[src/rtl/spi_config_writer_pkg.sv]
// Shared constants and types for the SPI config writer: select codes,
// envelope field ordering and sticky error bit positions.
package spi_config_writer_pkg;

  localparam int DEFAULT_NUM_VOICE_OPERATORS = 32;
  localparam int DEFAULT_VOICE_OP_WIDTH      = 8;

  localparam logic [7:0] CONFIG_SELECT_ATTACK_LEVEL  = 8'h00;
  localparam logic [7:0] CONFIG_SELECT_SUSTAIN_LEVEL = 8'h01;
  localparam logic [7:0] CONFIG_SELECT_ATTACK_RATE   = 8'h02;
  localparam logic [7:0] CONFIG_SELECT_DECAY_RATE    = 8'h03;
  localparam logic [7:0] CONFIG_SELECT_RELEASE_RATE  = 8'h04;
  localparam logic [7:0] CONFIG_SELECT_NOTE_ON_LO    = 8'h10;
  localparam logic [7:0] CONFIG_SELECT_NOTE_ON_HI    = 8'h11;
  localparam logic [7:0] CONFIG_SELECT_CLEAR_ERROR   = 8'h1F;

  // Enum order matches the envelope write-enable bit order.
  typedef enum logic [2:0] {
    ENV_ATTACK_LEVEL  = 3'd0,
    ENV_SUSTAIN_LEVEL = 3'd1,
    ENV_ATTACK_RATE   = 3'd2,
    ENV_DECAY_RATE    = 3'd3,
    ENV_RELEASE_RATE  = 3'd4
  } envelope_config_field_t;

  localparam int CONFIG_ERROR_ABORT        = 0;
  localparam int CONFIG_ERROR_BAD_SELECT   = 1;
  localparam int CONFIG_ERROR_BAD_VOICE_OP = 2;

endpackage

[src/rtl/spi_config_writer_sync_edge.sv]
// Two-flop synchronizer with a third flop for single-cycle rise/fall pulses.
module spi_sync_edge #(
  parameter logic RESET_VAL = 1'b0
) (
  input  logic clk_i,
  input  logic rst_n_i,
  input  logic d_i,
  output logic level_o,
  output logic rise_o,
  output logic fall_o
);

  logic meta_q;
  logic sync_q;
  logic prev_q;

  always_ff @(posedge clk_i or negedge rst_n_i) begin
    if (!rst_n_i) begin
      meta_q <= RESET_VAL;
      sync_q <= RESET_VAL;
      prev_q <= RESET_VAL;
    end else begin
      meta_q <= d_i;
      sync_q <= meta_q;
      prev_q <= sync_q;
    end
  end

  assign level_o = sync_q;
  assign rise_o  = sync_q & ~prev_q;
  assign fall_o  = ~sync_q & prev_q;

endmodule

[src/rtl/spi_config_writer.sv]
// SPI mode-0 slave that decodes 32-bit {select, voice_id, data} frames into
// single-cycle config write strobes and returns a status word on MISO.
module spi_config_writer
  import spi_config_writer_pkg::*;
#(
  parameter int NUM_VOICE_OPERATORS = DEFAULT_NUM_VOICE_OPERATORS,
  parameter int VOICE_OP_WIDTH      = DEFAULT_VOICE_OP_WIDTH
) (
  input  logic                      i_Clock,
  input  logic                      i_Reset_n,
  input  logic                      i_SpiSck,
  input  logic                      i_SpiCs_n,
  input  logic                      i_SpiMosi,
  output logic                      o_SpiMiso,
  output logic [4:0]                o_EnvelopeConfigWriteEnable,
  output logic [1:0]                o_NoteOnConfigWriteEnable,
  output logic [VOICE_OP_WIDTH-1:0] o_ConfigWriteAddr,
  output logic [15:0]               o_ConfigWriteData,
  output logic [2:0]                o_Error
);

  logic sck_rise, sck_fall, sck_level_unused;
  logic cs_n, cs_rise, cs_fall;
  logic mosi, mosi_rise_unused, mosi_fall_unused;

  spi_sync_edge #(.RESET_VAL(1'b0)) u_sck_sync (
    .clk_i  (i_Clock),
    .rst_n_i(i_Reset_n),
    .d_i    (i_SpiSck),
    .level_o(sck_level_unused),
    .rise_o (sck_rise),
    .fall_o (sck_fall)
  );

  spi_sync_edge #(.RESET_VAL(1'b1)) u_cs_sync (
    .clk_i  (i_Clock),
    .rst_n_i(i_Reset_n),
    .d_i    (i_SpiCs_n),
    .level_o(cs_n),
    .rise_o (cs_rise),
    .fall_o (cs_fall)
  );

  spi_sync_edge #(.RESET_VAL(1'b0)) u_mosi_sync (
    .clk_i  (i_Clock),
    .rst_n_i(i_Reset_n),
    .d_i    (i_SpiMosi),
    .level_o(mosi),
    .rise_o (mosi_rise_unused),
    .fall_o (mosi_fall_unused)
  );

  logic [31:0]               shift_q, shift_d;
  logic [4:0]                bit_cnt_q, bit_cnt_d;
  logic [7:0]                frame_cnt_q, frame_cnt_d;
  logic [2:0]                err_q, err_d;
  logic [4:0]                env_en_q, env_en_d;
  logic [1:0]                note_en_q, note_en_d;
  logic [VOICE_OP_WIDTH-1:0] addr_q, addr_d;
  logic [15:0]               data_q, data_d;
  logic [15:0]               miso_sr_q, miso_sr_d;
  logic                      miso_q, miso_d;

  logic [31:0]               frame;
  logic [7:0]                sel;
  logic [VOICE_OP_WIDTH-1:0] voice_id;
  logic                      frame_done;
  logic [2:0]                err_set;
  logic                      err_clr;

  always_comb begin
    shift_d     = shift_q;
    bit_cnt_d   = bit_cnt_q;
    frame_cnt_d = frame_cnt_q;
    env_en_d    = '0;
    note_en_d   = '0;
    addr_d      = addr_q;
    data_d      = data_q;
    miso_sr_d   = miso_sr_q;
    err_set     = '0;
    err_clr     = 1'b0;
    frame_done  = 1'b0;
    frame       = {shift_q[30:0], mosi};
    sel         = frame[31:24];
    voice_id    = frame[16 +: VOICE_OP_WIDTH];

    if (cs_n) begin
      bit_cnt_d = '0;
      if (cs_rise && (bit_cnt_q != 5'd0)) begin
        err_set[CONFIG_ERROR_ABORT] = 1'b1;
      end
    end else if (sck_rise) begin
      shift_d   = frame;
      bit_cnt_d = bit_cnt_q + 5'd1;
      if (bit_cnt_q == 5'd31) begin
        frame_done  = 1'b1;
        frame_cnt_d = frame_cnt_q + 8'd1;
        if (sel <= CONFIG_SELECT_RELEASE_RATE) begin
          if (int'(voice_id) >= NUM_VOICE_OPERATORS) begin
            err_set[CONFIG_ERROR_BAD_VOICE_OP] = 1'b1;
          end else begin
            env_en_d[sel[2:0]] = 1'b1;
            addr_d             = voice_id;
            data_d             = frame[15:0];
          end
        end else if (sel == CONFIG_SELECT_NOTE_ON_LO) begin
          note_en_d[0] = 1'b1;
          addr_d       = voice_id;
          data_d       = frame[15:0];
        end else if (sel == CONFIG_SELECT_NOTE_ON_HI) begin
          note_en_d[1] = 1'b1;
          addr_d       = voice_id;
          data_d       = frame[15:0];
        end else if (sel == CONFIG_SELECT_CLEAR_ERROR) begin
          err_clr = 1'b1;
        end else begin
          err_set[CONFIG_ERROR_BAD_SELECT] = 1'b1;
        end
      end
    end else if (sck_fall && (bit_cnt_q != 5'd0)) begin
      // The fall that follows a frame-completing rise sees count 0 and must
      // not disturb the freshly loaded status word.
      miso_sr_d = {miso_sr_q[14:0], 1'b0};
    end

    err_d = err_clr ? 3'b000 : (err_q | err_set);

    // The status word reflects the frame that just completed.
    if (cs_fall || frame_done) begin
      miso_sr_d = {frame_cnt_d, 5'b00000, err_d};
    end

    miso_d = (!cs_n && !bit_cnt_d[4]) ? miso_sr_d[15] : 1'b0;
  end

  always_ff @(posedge i_Clock or negedge i_Reset_n) begin
    if (!i_Reset_n) begin
      shift_q     <= '0;
      bit_cnt_q   <= '0;
      frame_cnt_q <= '0;
      err_q       <= '0;
      env_en_q    <= '0;
      note_en_q   <= '0;
      addr_q      <= '0;
      data_q      <= '0;
      miso_sr_q   <= '0;
      miso_q      <= 1'b0;
    end else begin
      shift_q     <= shift_d;
      bit_cnt_q   <= bit_cnt_d;
      frame_cnt_q <= frame_cnt_d;
      err_q       <= err_d;
      env_en_q    <= env_en_d;
      note_en_q   <= note_en_d;
      addr_q      <= addr_d;
      data_q      <= data_d;
      miso_sr_q   <= miso_sr_d;
      miso_q      <= miso_d;
    end
  end

  assign o_SpiMiso                   = miso_q;
  assign o_EnvelopeConfigWriteEnable = env_en_q;
  assign o_NoteOnConfigWriteEnable   = note_en_q;
  assign o_ConfigWriteAddr           = addr_q;
  assign o_ConfigWriteData           = data_q;
  assign o_Error                     = err_q;

endmodule

[config.mk]
export PLATFORM = asap7
export DESIGN_NAME = spi_config_writer
export DESIGN_NICKNAME = d
export VERILOG_FILES = /design/src/rtl/spi_config_writer_pkg.sv /design/src/rtl/spi_config_writer_sync_edge.sv /design/src/rtl/spi_config_writer.sv
export SDC_FILE = /design/constraint.sdc
export NUM_CORES = 1
export LEC_CHECK = 0
export BUFFER_PORTS_ARGS = -buffer_cell BUFx2_ASAP7_75t_R
export CORE_MARGIN = 1
export CORE_UTILIZATION = 37
export CORNER = WC
export CTS_CLUSTER_DIAMETER = 15
export DETAILED_ROUTE_END_ITERATION = 8
export GPL_ROUTABILITY_DRIVEN = 0
export PLACE_DENSITY = 0.63
export SETUP_SLACK_MARGIN = 15.0
export SLEW_MARGIN = 20
export SYNTH_ARGS = -nofsm -noshare
export SYNTH_HDL_FRONTEND = slang
export SYNTH_SLANG_ARGS = --single-unit
[constraint.sdc]
# times in ps, capacitances in fF
create_clock -name i_Clock -period 630 [get_ports i_Clock]
set_clock_uncertainty 10 [all_clocks]
set_input_delay 63 -clock i_Clock [delete_from_list [all_inputs] [get_ports i_Clock]]
set_output_delay 63 -clock i_Clock [all_outputs]
set_load 1 [all_outputs]
==> results of run 1 <==
worst paths after layout:
| check | startpoint | end | slack (ps) |
|---|---|---|---|
| max reg2reg | bit_cnt_q[2] | o_ConfigWriteAddr[2] | 101 |
| min | i_Reset_n | shift_q[27] | -1 |
| max in group asynchronous | i_Reset_n | o_ConfigWriteData[10] | 419 |
| max | bit_cnt_q[2] | o_ConfigWriteAddr[2] | 101 |
| min reg2reg | u_cs_sync.meta_q | u_cs_sync.level_o | 53 |
| min in group i_Clock | i_SpiSck | u_sck_sync.meta_q | 28 |
logic make-up (layout without fill, tap and decap cells):
kind of cell / Yosys count / in the layout
flops: 103 / 103
xor+xnor: 9 / 9
buf+inv: 90 / 138
compound gates: 95 / 95
other cells: 1 / 103
simple gates: 128 / 128
what timing repair did:
item	CTS	global route
hold buffers	10	0
endpoints found under the setup margin	0	0
hold endpoints to repair	44	0
sequential cells by signal (all words and copies together), names as in the netlist, 3 cells and up:
| signal | flops |
|---|---|
| o_ConfigWriteData | 16 |
| o_EnvelopeConfigWriteEnable | 5 |
| frame_cnt_q | 8 |
| bit_cnt_q | 5 |
| o_ConfigWriteAddr | 8 |
| shift_q | 31 |
| o_Error | 3 |
| miso_sr_q | 16 |
layer usage:
layer  up-vias  GRT usage [%]  share of wire [%]
M3         153           10.4                 48
M6           0              0                  0
M2        2365           13.7                 42
M1        1568              -                  -
M4          25           2.21                7.3
M7           -              0                  0
M5           0           1.83                2.4
synthesized netlist by cell type, types with 4 or more instances:
| cell | instances | share of area [%] |
|---|---|---|
| BUFx3_ASAP7_75t_R | 6 | 0.77 |
| OR4x1_ASAP7_75t_R | 7 | 1.1 |
| NAND2x1_ASAP7_75t_R | 45 | 5.8 |
| OR3x1_ASAP7_75t_R | 8 | 1.0 |
| BUFx6f_ASAP7_75t_R | 4 | 0.86 |
| DFFASRHQNx1_ASAP7_75t_R | 103 | 58 |
| OA21x2_ASAP7_75t_R | 34 | 5.1 |
| OR2x2_ASAP7_75t_R | 4 | 0.52 |
| AND5x1_ASAP7_75t_R | 4 | 0.69 |
| BUFx2_ASAP7_75t_R | 18 | 1.9 |
| NOR2x1_ASAP7_75t_R | 5 | 0.64 |
| OA211x2_ASAP7_75t_R | 10 | 1.7 |
| INVx1_ASAP7_75t_R | 62 | 4.0 |
| XOR2x2_ASAP7_75t_R | 8 | 1.9 |
| AO21x1_ASAP7_75t_R | 13 | 1.7 |
| AND3x1_ASAP7_75t_R | 13 | 1.7 |
| AO32x1_ASAP7_75t_R | 5 | 0.86 |
| AND2x2_ASAP7_75t_R | 30 | 3.9 |
| AOI21x1_ASAP7_75t_R | 26 | 4.5 |
report_power, final:
part,leakage [nW],internal [mW],switching (mW)
registers,224,0.125,0.0163
clock network,32.2,0.0381,0.0488
logic,516,0.0152,0.0184
total,772,0.178,0.0836
through the flow:
step	utilization, %	cell area, um^2	hold slack, ps
4_1_cts	44.3	79.1	1.60
5_1_grt	44.4	79.3	0.413
3_5_place_dp	42.8	76.5	60.0
6_report	44.4	79.3	-1.50
2_1_floorplan	-	72.4	10.2
3_3_place_gp	42.8	76.5	57.8
worst register-to-register path, stage delays in order (launching register included):
cell and delay (ps):
DFFASRHQNx1_ASAP7_75t_R 141, OR3x1_ASAP7_75t_R 69, OR5x1_ASAP7_75t_R 95, AOI221x1_ASAP7_75t_R 59, BUFx2_ASAP7_75t_R 79, OA21x2_ASAP7_75t_R 49
final cells by class:
cell class                 count  area, um^2  area share (%)
tie                          103        4.51            5.68
clock inverter                 3       0.277           0.349
multi-input combinational    232        23.7            29.9
timing repair buffer          60        4.62            5.83
inverter                      62        2.71            3.42
tap                           98        2.86            3.60
clock buffer                  13        1.57            1.99
sequential                   103        39.0            49.3
==> results by stage, run 1 <==
Die:
- 40 I/O pins were placed.
- In this run the core area contains 49 standard-cell rows.
- For this configuration, the core starts out at a cell density of 38.0%.
- The height of the chip is 15.5 um.
- The die covers 242 um^2.
- The width of the chip is 15.5 um.
- The area of the core is 179 um^2.

Pwr:
- The leakage power of the design is 772 nW.
- Power spread over the standard cell area amounts to 3310 mW/mm^2.
- VDD sags by at most 1300 uV.
- The overall power after layout is 0.262 mW.

Global route:
- The via count of the first global-routing pass is 3811.
- Across every metal layer, demand over resource in global routing totals 5.69%.
- The final global-route overflow total is 0.
- The maximum number of pins on one net before global-route repair is 47.
- The global-route wire length before repair is 1.81 mm.

Cells and area:
- In the final design database the tool counted 576 nets.
- The layout has 875 filler cells.
- The share of post-route cells with drive strength above 1 is 29.5%.
- From synthesis to final layout, the design area changed by 16.7%.
- Once layout is complete, the cells apart from fillers number 674.
- The number of antenna cells inserted is 0.
- Leaving out fill and tap cells, the most frequent cells in the layout are DFFASRHQNx1_ASAP7_75t_R (103), TIEHIx1_ASAP7_75t_R (103), INVx1_ASAP7_75t_R (62), BUFx2_ASAP7_75t_R (55), NAND2x1_ASAP7_75t_R (45).

Route:
- Across all layers, the routed design uses 4111 vias.
- Before antenna repair, the detailed router went through 3 iterations.
- The total length of routed M3 wires is 521 um.
- The detailed-route DRC error count is 0.
- The final layout contains routed wiring with a total length of 1.09 mm.
- The sum of routed wire segments on M2 is 461 um.
- The number of nets still failing antenna checks after routing is 0.
- Dividing the detail-routed wire length by the instance count gives 1.61 um.
- Using the TritonRoute via totals, the vias-per-cell ratio works out to 6.10.
- After the first detailed-routing iteration, the DRC count stood at 152.
- Summed over all nets, wire length on M4 after detailed routing comes to 79 um.

Logic synthesis:
- Of all flip-flops after synthesis, the portion carrying an async set or reset was 100%.
- The synthesized area divided by synthesized cell count is 0.159 um^2.
- Of the synthesized area, sequential elements account for 57.5%.
- The synthesized netlist devotes 17.4% of its cell area to simple gates.
- The number of different library cells used by synthesis comes to 33.
- For this run, the leading register cell type out of synthesis is DFFASRHQNx1_ASAP7_75t_R.
- Summing the areas of all xor and xnor instances in the mapped netlist gives 2.13% of the synthesized area.
- The dominant combinational cell family by area after synthesis is simple AND/OR/NAND/NOR gates.
- For this run, the number of Yosys warnings is 1.
- The post-synthesis instance area is 67.9 um^2.
- The synthesized instance count is 426.
- The total of flip-flops plus latches after synthesis is 103.
- The compound-gate portion of the synthesized area is 15.4%.
- Summing the areas of all fa, ha and maj instances in the mapped netlist gives 0% of the synthesized area.

STA:
- Subtracting the final worst setup slack from the clock period gives 529 ps.
- The max-slew headroom at the worst pin is 37.8%.
- The total count of max-transition violations in the final report came to 0.
- The worst slack on hold paths is -1.50 ps.
- Once routing completed, OpenROAD measured the worst setup slack at 101 ps.
- The final count of hold timing violations came to 3.
- Derived from the worst setup path, the maximum achievable clock frequency is 1890 MHz.
- For the pin with the worst max-slew slack, the measured transition is 199 ps.
- Setup repair after global routing left no endpoint under its margin.
- The period utilization is 84.0%.
- The final count of negative-setup-slack endpoints is 0.
- The final total negative setup slack is 0 ps.

Worst setup path:
- The total stage count of the critical path is 5.
- STA puts the critical path data arrival time at 588 ps.
- The count of buffering cells on the critical path with inverters included is 1.
- Data on the critical path is required at its endpoint by 689 ps.
- The critical-path cell with the highest stage delay is DFFASRHQNx1_ASAP7_75t_R.
- Among cell families on the critical path, the largest total delay comes from simple AND/OR/NAND/NOR gates.
- Walking the worst path, the cells encountered are OR3x1 > OR5x1 > AOI221x1 > BUFx2 > OA21x2.
- The number of cells on the worst reg-to-reg path is 5.
- The kind of end point of the critical path is a flip-flop.
- In this design, the stage delay of the slowest critical-path cell is 141 ps.
- The highest net fanout along the worst path is 13.
- By startpoint and endpoint, the worst setup path is classified as flip-flop to flip-flop.
- STA classifies the critical path startpoint as a flip-flop.

Place:
- In this run the tool buffered the top-level ports with 39 buffer cells.
- The pre-CTS setup slack is 110 ps.
- The instance count after placement with tap cells included is 646.
- The final HPWL from detailed placement is 759 um.

Clocking:
- The buffer levels on the longest clock path is 2.
- The quantity of gates resized following cts is 0.
- The number of H-tree levels is 3.
- After clock tree synthesis, the clock-pin slew on the worst setup and hold paths is 43 ps.
- The clock insertion delay at the later pin of the skew report is 98 ps.
- The TritonCTS buffer count is 9.
- The post-CTS setup repair buffer count is 0.
- The cell at the root of the clock tree is BUFx4_ASAP7_75t_R.
- The CTS tree is built.
- Clock tree synthesis found a total of 103 sinks.

Outcome:
- The run finished, with violations left.
- The checks that failed: hold timing.

Min path:
- The classification of the worst-slack hold path is input pin to async pin.

Run:
- Max-cap violations in this run came to 0.
No activity file was read; power rests on OpenSTA's default activity.
==> inputs of run 2 (changes only) <==
--- a/config.mk
+++ b/config.mk
@@ -5,6 +5,7 @@
 export SDC_FILE = /design/constraint.sdc
 export NUM_CORES = 1
 export LEC_CHECK = 0
+export ABC_AREA = 1
 export BUFFER_PORTS_ARGS = -buffer_cell BUFx2_ASAP7_75t_R
 export CORE_MARGIN = 1
 export CORE_UTILIZATION = 37
@@ -12,7 +13,7 @@
 export CTS_CLUSTER_DIAMETER = 15
 export DETAILED_ROUTE_END_ITERATION = 8
 export GPL_ROUTABILITY_DRIVEN = 0
-export PLACE_DENSITY = 0.63
+export PLACE_DENSITY = 0.62
 export SETUP_SLACK_MARGIN = 15.0
 export SLEW_MARGIN = 20
 export SYNTH_ARGS = -nofsm -noshare
==> constraint.sdc (replaced) <==
# times in ps, capacitances in fF
create_clock -name i_Clock -period 550 [get_ports i_Clock]
set_clock_uncertainty 10 [all_clocks]
set_input_delay 55 -clock i_Clock [delete_from_list [all_inputs] [get_ports i_Clock]]
set_output_delay 55 -clock i_Clock [all_outputs]
set_load 1 [all_outputs]
==> run 2 against run 1 <==
The run now ends clean. Die area up 4.9%. Global-route usage rose by 0.43 points. Combinational power down 3%. Wire length increased by 8.6%. Via count is 8.1% higher. Area after synthesis increased by 5.7%. Register-to-register slack got worse by 31 ps.
==> results by stage, run 2 <==
Logic synthesis:
- After Yosys synthesis, full adders, half adders and majority gates account for 0% of the synthesized area.
- Yosys instantiated no cell more often than DFFASRHQNx1_ASAP7_75t_R.
- The cell accounting for the most synthesized area is DFFASRHQNx1_ASAP7_75t_R.
- The predominant post-synthesis flop cell is DFFASRHQNx1_ASAP7_75t_R.
- Counting every instance in the synthesized netlist gives 457.
- The yosys synthesis warning count is 1.
- Summing the sequential cell areas from Yosys gives 54.4% of the chip area.
- The synthesized netlist devotes 23.4% of its cell area to compound gates.
- The commonest cells after synthesis are DFFASRHQNx1_ASAP7_75t_R (103), OAI21x1_ASAP7_75t_R (93), INVx1_ASAP7_75t_R (74).
- The post-synthesis instance area is 71.7 um^2.
- Of the total synthesized cell area, the portion taken by XOR and XNOR cells is 0.894%.
- The area share of the largest cell type after synthesis is 54.4%.
- The average instance in the mapped netlist occupies 0.157 um^2.
- Ranked by total cell area, the synthesized netlist is headed by DFFASRHQNx1_ASAP7_75t_R (54%), OAI21x1_ASAP7_75t_R (15%), INVx1_ASAP7_75t_R (4.5%).
- After synthesis, the largest family of logic cells by area is compound AO/OA/AOI/OAI gates.
- The share of synthesized flip-flops with an asynchronous set or reset is 100%.
- The post-synthesis cell type count is 31.
- The synthesized-area fraction occupied by and/or/nand/nor cells is 13.3%.
- The total of flip-flops plus latches after synthesis is 103.

Die:
- From bottom edge to top edge, the die measures 15.9 um.
- The area of the core is 191 um^2.
- The number of cell rows is 51.
- The die is 15.9 um wide.
- During I/O placement, the number of pins put on the boundary was 40.
- The initial core utilization is 37.5%.
- The floorplan step defined a die boundary enclosing 254 um^2.

Route:
- The number of vias in the routed layout is 4445.
- The average vias per placed instance is 6.19.
- The number of nets still failing antenna checks after routing is 0.
- The total length of routed M3 wires is 610 um.
- Routed signal wires occupy layers up through M5.
- For this run, design rule violations remaining after detail routing come to 0.
- The wire length reported by the detailed router is 1.18 mm.
- The sum of routed wire segments on M2 is 456 um.
- Dividing the detail-routed wire length by the instance count gives 1.65 um.
- The length of the first detailed-routing pass in iterations is 2.
- The routed length on M4 is 94 um.
- After the first detailed-routing iteration, the DRC count stood at 117.

Global route:
- The first global-routing pass estimated 2.00 mm of wire.
- For this run the aggregate overflow at the end of global routing stands at 0.
- For this run, the total global-route usage over all layers was measured as 6.12%.
- The maximum number of pins on one net before global-route repair is 58.
- The via count of the first global-routing pass is 4090.

Worst setup path:
- The required arrival time at the worst endpoint is 608 ps.
- The critical register-to-register path endpoint is miso_sr_q[9].
- By startpoint and endpoint, the worst setup path is classified as flip-flop to flip-flop.
- For flop-to-flop paths, the worst setup slack is 70 ps.
- The source of the worst register-to-register timing path is bit_cnt_q[0].
- STA classifies the critical path endpoint as a flip-flop.
- Along the worst path, the maximum fanout reaches 6.
- Data arrives at the worst endpoint at 538 ps.
- The startpoint class of the critical path is a flip-flop.
- The worst register-to-register path has a depth of 7.

Clocking:
- The number of H-tree levels is 3.
- The clock passes through at most 2 buffers.
- The clock edge transition at the registers on the reported setup and hold paths is 47 ps.
- The cell at the root of the clock tree is BUFx4_ASAP7_75t_R.
- The total clock sinks is 103.
- The quantity of gates resized following cts is 0.
- The TritonCTS buffer count is 9.
- The CTS tree is built.
- At the later pin of the worst-skew pair, clock insertion delay measures 99 ps.

Cells and area:
- The signed area change from the synthesized netlist to the final layout is 17.5%.
- The filler cells instantiated in the layout total 958.
- The register area is 39.0 um^2.
- The register with the most flip-flops in the layout has 31 of them.
- The final cell count without fillers is 718.
- The register ranked first by flip-flop count is shift_q.
- The total area of multi-input combinational cells is 27.0 um^2.
- The top cell types in the final layout, fill and taps aside, are DFFASRHQNx1_ASAP7_75t_R (103), TIEHIx1_ASAP7_75t_R (103), OAI21x1_ASAP7_75t_R (93), INVx1_ASAP7_75t_R (74), BUFx2_ASAP7_75t_R (58).
- The post-layout net count is 617.
- 0 antenna diodes ended up in the layout.
- The share of post-route cells with drive strength above 1 is 18.7%.

Place:
- In this run, placement finished with an instance count of 687.
- The number of port buffers is 39.
- After legalization and detailed placement, the total HPWL measured 834 um.

Min path:
- Counting instances, the worst hold path has a depth of 4.
- The min-delay analysis places its worst path in the category input pin to flip-flop.
- The beginning of the worst hold path is i_SpiMosi.
- The path with the worst hold slack has its endpoint at u_mosi_sync.meta_q.

Pwr:
- The share of total power dissipated in sequential elements is 49.3%.
- The part of the power in the clock network is 37.3%.
- The power density over cell area is 2930 mW/mm^2.
- The share of total power consumed by net switching is 35.3%.
- The overall power after layout is 0.247 mW.
- In this run the power spent charging and discharging nets is 0.0870 mW.
- In this run, the combinational gates consume 13.4% of the power.
- Cell internal power was estimated by the tool at 0.159 mW.
- Summed over all cells, the static leakage comes to 824 nW.
- The maximum resistive drop on vdd is 1310 uV.

STA:
- Static timing analysis puts the maximum clock frequency at 2080 MHz.
- The final count of negative-setup-slack endpoints is 0.
- For the final routed database, the setup TNS stands at 0 ps.
- The period utilization is 87.2%.
- The max-slew headroom at the worst pin is 29.2%.
- The final count of hold timing violations is 0.
- Final hold analysis gives a worst-case slack of 17.0 ps.
- Setup repair after global routing left no endpoint under its margin.
- The total count of max-transition violations in the final report is 0.
- For the pin with the worst max-slew slack, the measured transition is 227 ps.
- Subtracting the final worst setup slack from the clock period gives 480 ps.

Outcome:
- The flow ran to the end, and the final reports show no timing, DRC or antenna violations.

Run:
- The tool flagged a number of max-cap violations equal to 0.
[run 2: cell types whose count changed after synthesis, sizes merged, moves of 16 or more]
| cell | previous run | this run |
|---|---|---|
| NOR2 | 5 | 26 |
| INV | 62 | 78 |
| AND2 | 30 | 9 |
| AO21 | 14 | 34 |
| OA21 | 34 | 5 |
| OAI21 | 3 | 93 |
[run 2: cells by family (layout without fill, tap and decap cells)]
family,Yosys count,in the layout
AOI/OAI and AO/OA,152,152
xor gates and xnor gates,4,4
buffers and inverters,103,160
DFF,103,103
other,1,103
and+or+nand+nor,94,94
[run 2: area by class of cell]
cell class	instances	share of cell area (%)
tap	102	3.53
sequential	103	46.3
clock inverter	5	0.623
tie	103	5.35
multi-input combinational	250	32.0
inverter	78	4.19
timing repair buffer	67	6.66
clock buffer	10	1.30
[run 2: worst max-delay path by stage]
stage,start,to,slack [ps],cells past startpoint
final,bit_cnt_q[0],miso_sr_q[9],70,7
after detailed placement,bit_cnt_q[0],miso_sr_q[9],82,7
after global placement,bit_cnt_q[0],miso_sr_q[9],83,7
after floorplan,u_sck_sync.prev_q,miso_sr_q[14],101,8
after global routing,bit_cnt_q[0],miso_sr_q[9],47,7
after CTS,bit_cnt_q[0],miso_sr_q[9],72,7
[run 2: layer usage]
layer,track usage [%],up-vias
M1,-,1673
M2,13.8,2561
M3,12.6,189
M4,2.16,22
M5,1.38,0
M6,0,0
M7,0,-
[run 2: worst max-delay path, cell delays in order, from the launching register on]
cell	delay, ps
DFFASRHQNx1_ASAP7_75t_R	119
NOR2x2_ASAP7_75t_R	44
NAND3x2_ASAP7_75t_R	45
NOR2x1_ASAP7_75t_R	50
NAND2x1_ASAP7_75t_R	76
NOR2x1_ASAP7_75t_R	35
XOR2x2_ASAP7_75t_R	50
AOI21x1_ASAP7_75t_R	18
[run 2: stage by stage]
stage / instance area [um^2] / setup slack (ps) / utilization, %
after floorplan: 76.2 / 101 / -
after global placement: 80.8 / 83.2 / 42.3
after detailed placement: 81.0 / 81.7 / 42.4
after CTS: 83.4 / 71.6 / 43.7
after global routing: 84.3 / 47.2 / 44.1
final: 84.3 / 70.2 / 44.1
[run 2: power groups by stage]
stage	Sequential (mW)	Clock [mW]	Combinational, mW
2_1_floorplan	0.124	0	0.0251
3_3_place_gp	0.125	0	0.0302
3_5_place_dp	0.125	0	0.0308
4_1_cts	0.122	0.0943	0.0318
5_1_grt	0.122	0.0992	0.0356
6_report	0.122	0.0919	0.0331
[run 2: repair_timing]
action / 4_1_cts / 5_1_grt
hold buffers: 11 / 3
setup buffers: 0 / 0
endpoints found under the hold margin: 55 / 26
==> inputs of run 3 (changes only) <==
--- a/config.mk
+++ b/config.mk
@@ -10,6 +10,7 @@
 export CORE_MARGIN = 1
 export CORE_UTILIZATION = 37
 export CORNER = WC
+export CTS_BUF_LIST = BUFx4_ASAP7_75t_R
 export CTS_CLUSTER_DIAMETER = 15
 export DETAILED_ROUTE_END_ITERATION = 8
 export GPL_ROUTABILITY_DRIVEN = 0
==> run 3 against run 2 <==
Die area is the same. Flip-flop and latch count is the same. Critical path depth is the same. Largest power group unchanged. Clock-buffer cell count shrank 1. Cell count is the same. Core utilization shrank 0.061 points. Largest cell class unchanged.
==> results by stage, run 3 (same netlist as run 2, synthesis figures left out) <==
Die:
- The floorplan step defined a core boundary enclosing 191 um^2.
- For this design the top-level I/O count stands at 40.
- The die area is 254 um^2.
- The initial utilization of the core area, before any placement, comes to 37.5%.
- From bottom edge to top edge, the die measures 15.9 um.
- The width of the chip is 15.9 um.
- The number of cell rows is 51.

Global route:
- Entering global routing, the biggest net connects 58 pins.
- For this run the aggregate overflow at the end of global routing stands at 0.
- The global-route wire length before repair is 2.00 mm.
- For this run, the total global-route usage over all layers was measured as 6.13%.
- The via count of the first global-routing pass is 4096.

Place:
- Detailed placement finished with a half-perimeter wire length of 834 um.
- The placed standard-cell area is 81.0 um^2.
- The number of port buffers is 39.

Worst setup path:
- Together, buffers and inverters on the worst path number 0.
- The required arrival time at the worst endpoint is 608 ps.
- The kind of cell with the highest combined delay on the critical path is simple AND/OR/NAND/NOR gates.
- The setup slack of the worst register-to-register path is 71 ps.
- The number of cells on the worst reg-to-reg path is 7.
- For this run, the slowest stage of the critical path takes 118 ps.
- The critical register-to-register path endpoint is miso_sr_q[9].
- The highest net fanout along the worst path is 6.
- Traced cell by cell, the critical path runs through NOR2x2 > NAND3x2 > NOR2x1 > NAND2x1 > NOR2x1 > XOR2x2 > AOI21x1.
- At the worst endpoint, the arrival time is 537 ps.
- The kind of end point of the critical path is a flip-flop.
- The startpoint identified for the worst register-to-register timing path is bit_cnt_q[0].
- The startpoint class of the critical path is a flip-flop.
- The critical-path cell with the highest stage delay is DFFASRHQNx1_ASAP7_75t_R.
- The cell with the most instances on the worst path is NOR2x1_ASAP7_75t_R.
- The category of the most critical setup path is flip-flop to flip-flop.

Clocking:
- TritonCTS built the clock tree.
- The total clock sinks is 103.
- The post-CTS setup repair buffer count is 0.
- In this run the deepest clock path goes through 2 buffers.
- The quantity of gates resized following cts is 0.
- The number of H-tree levels is 3.
- The tree is rooted in a BUFx4_ASAP7_75t_R.
- Counting the buffers created by CTS gives 9.
- The cts-stage hold buffer count is 11.
- The clock insertion delay at the later pin of the skew report is 100 ps.
- The clock edge transition at the registers on the reported setup and hold paths is 47 ps.

Run:
- Across the run, the number of max-cap violations was 0.

Cells and area:
- In the layout the commonest cells are DFFASRHQNx1_ASAP7_75t_R (103), TIEHIx1_ASAP7_75t_R (103), OAI21x1_ASAP7_75t_R (93), INVx1_ASAP7_75t_R (74), BUFx2_ASAP7_75t_R (58).
- Of the cells placed in the final design, the portion with a size suffix greater than 1 is 18.7%.
- The post-layout net count is 617.
- The utilization after layout is 44.0%.
- The register with the most flip-flops in the layout has 31 of them.
- The register ranked first by flip-flop count is shift_q.
- The number of antenna diodes in the final layout is 0.
- The signed area change from the synthesized netlist to the final layout is 17.3%.
- Once layout is done, the placed cells without fillers occupy 84.2 um^2.

Min path:
- The path class of the tightest hold or removal check is input pin to flip-flop.
- The cell count of the worst hold path is 4.
- In this run the most critical hold path is launched from i_SpiMosi.
- For hold timing, the worst endpoint is u_mosi_sync.meta_q.

Route:
- Dividing the detail-routed wire length by the instance count gives 1.65 um.
- The length of the first detailed-routing pass in iterations is 2.
- Wire segments on M3 add up to 612 um in the final route.
- The number of nets still failing antenna checks after routing is 0.
- Dividing the detail-routed via count by the number of cells gives 6.18.
- The sum of routed wire segments on M2 is 453 um.
- In the detailed route, the total length drawn on M4 is 98 um.
- Detailed routing inserted a total of 4440 vias.
- In this run, the number of DRC markers left after iteration 0 of detailed routing was 111.
- Wires add up to 1.18 mm.
- For this run, design rule violations remaining after detail routing come to 0.

Pwr:
- The internal power of the cells is 0.154 mW.
- Per report_power, the clock group accounts for 36.3% of the total.
- Summed over all cells, the static leakage comes to 821 nW.
- Combinational cells account for 13.6% of the total power.
- The share of total power consumed by net switching is 36.1%.
- Sequential cells burn 50.1% of the power.
- The power density over cell area is 2890 mW/mm^2.
- Summed over all nets, the switching power comes to 0.0876 mW.
- The maximum resistive drop on vdd is 1080 uV.

STA:
- Derived from the worst setup path, the maximum achievable clock frequency is 2090 MHz.
- The total count of max-transition violations in the final report was 0.
- The clock period could shrink to 479 ps.
- Setup total negative slack on the finished layout was measured at 0 ps.
- Across all hold checks on the routed design, the worst slack comes to 17.1 ps.
- In the finished design, the share of the clock period the worst path needs comes to 87.0%.
- The slew at the pin closest to its max-slew limit is 227 ps.
- The final count of hold timing violations was 0.
- Setup repair after global routing left no endpoint under its margin.
- Measured against its own limit, the worst slew margin works out to 29.0%.
- Setup violations remaining at the end of the flow were counted as 0.

Outcome:
- The flow ran to the end, and the final reports show no timing, DRC or antenna violations.
run 3: worst max path at each step:
stage	startpoint	endpoint	slack, ps	cells past startpoint
global route	bit_cnt_q[0]	miso_sr_q[9]	47	7
CTS	bit_cnt_q[0]	miso_sr_q[9]	72	7
finish	bit_cnt_q[0]	miso_sr_q[9]	71	7
global placement	bit_cnt_q[0]	miso_sr_q[9]	83	7
detailed placement	bit_cnt_q[0]	miso_sr_q[9]	82	7
floorplan	u_sck_sync.prev_q	miso_sr_q[14]	101	8
run 3: area by class of cell:
| type | count | area (um^2) |
|---|---|---|
| clock buffers | 9 | 0.919 |
| clock inverters | 6 | 0.583 |
| fillers | 959 | 107 |
| inverters | 78 | 3.53 |
| multi-input cells | 250 | 27.0 |
| flip-flops and latches | 103 | 39.0 |
| well taps | 102 | 2.97 |
| tie cells | 103 | 4.51 |
| repair buffers | 67 | 5.61 |
run 3: power by group through the flow:
| stage | clock [mW] | combinational, mW | sequential (mW) |
|---|---|---|---|
| 2_1_floorplan | 0 | 0.0251 | 0.124 |
| 3_3_place_gp | 0 | 0.0302 | 0.125 |
| 3_5_place_dp | 0 | 0.0308 | 0.125 |
| 4_1_cts | 0.0902 | 0.0318 | 0.122 |
| 5_1_grt | 0.0951 | 0.0356 | 0.122 |
| 6_report | 0.0882 | 0.0331 | 0.122 |
run 3: stage by stage:
step | cells | setup slack, ps | total power [mW]
final | 718 | 71.4 | 0.243
after floorplan | 559 | 101 | 0.149
after global routing | 718 | 47.2 | 0.253
after global placement | 685 | 83.2 | 0.155
after CTS | 713 | 71.6 | 0.244
after detailed placement | 687 | 81.7 | 0.156
run 3: metal layers:
metal  vias to the layer above  GRT usage [%]  part of all wire [%]
M1                        1673              -                     -
M2                        2549           13.8                    38
M3                         196           12.6                    52
M4                          22           2.16                   8.3
M5                           0           1.38                   1.7
M6                           0              0                     0
M7                           -              0                     0
run 3: worst reg2reg max path: stages (launching register included):
cell                     delay [ps]
DFFASRHQNx1_ASAP7_75t_R         118
NOR2x2_ASAP7_75t_R               45
NAND3x2_ASAP7_75t_R              45
NOR2x1_ASAP7_75t_R               50
NAND2x1_ASAP7_75t_R              76
NOR2x1_ASAP7_75t_R               36
XOR2x2_ASAP7_75t_R               50
AOI21x1_ASAP7_75t_R              19
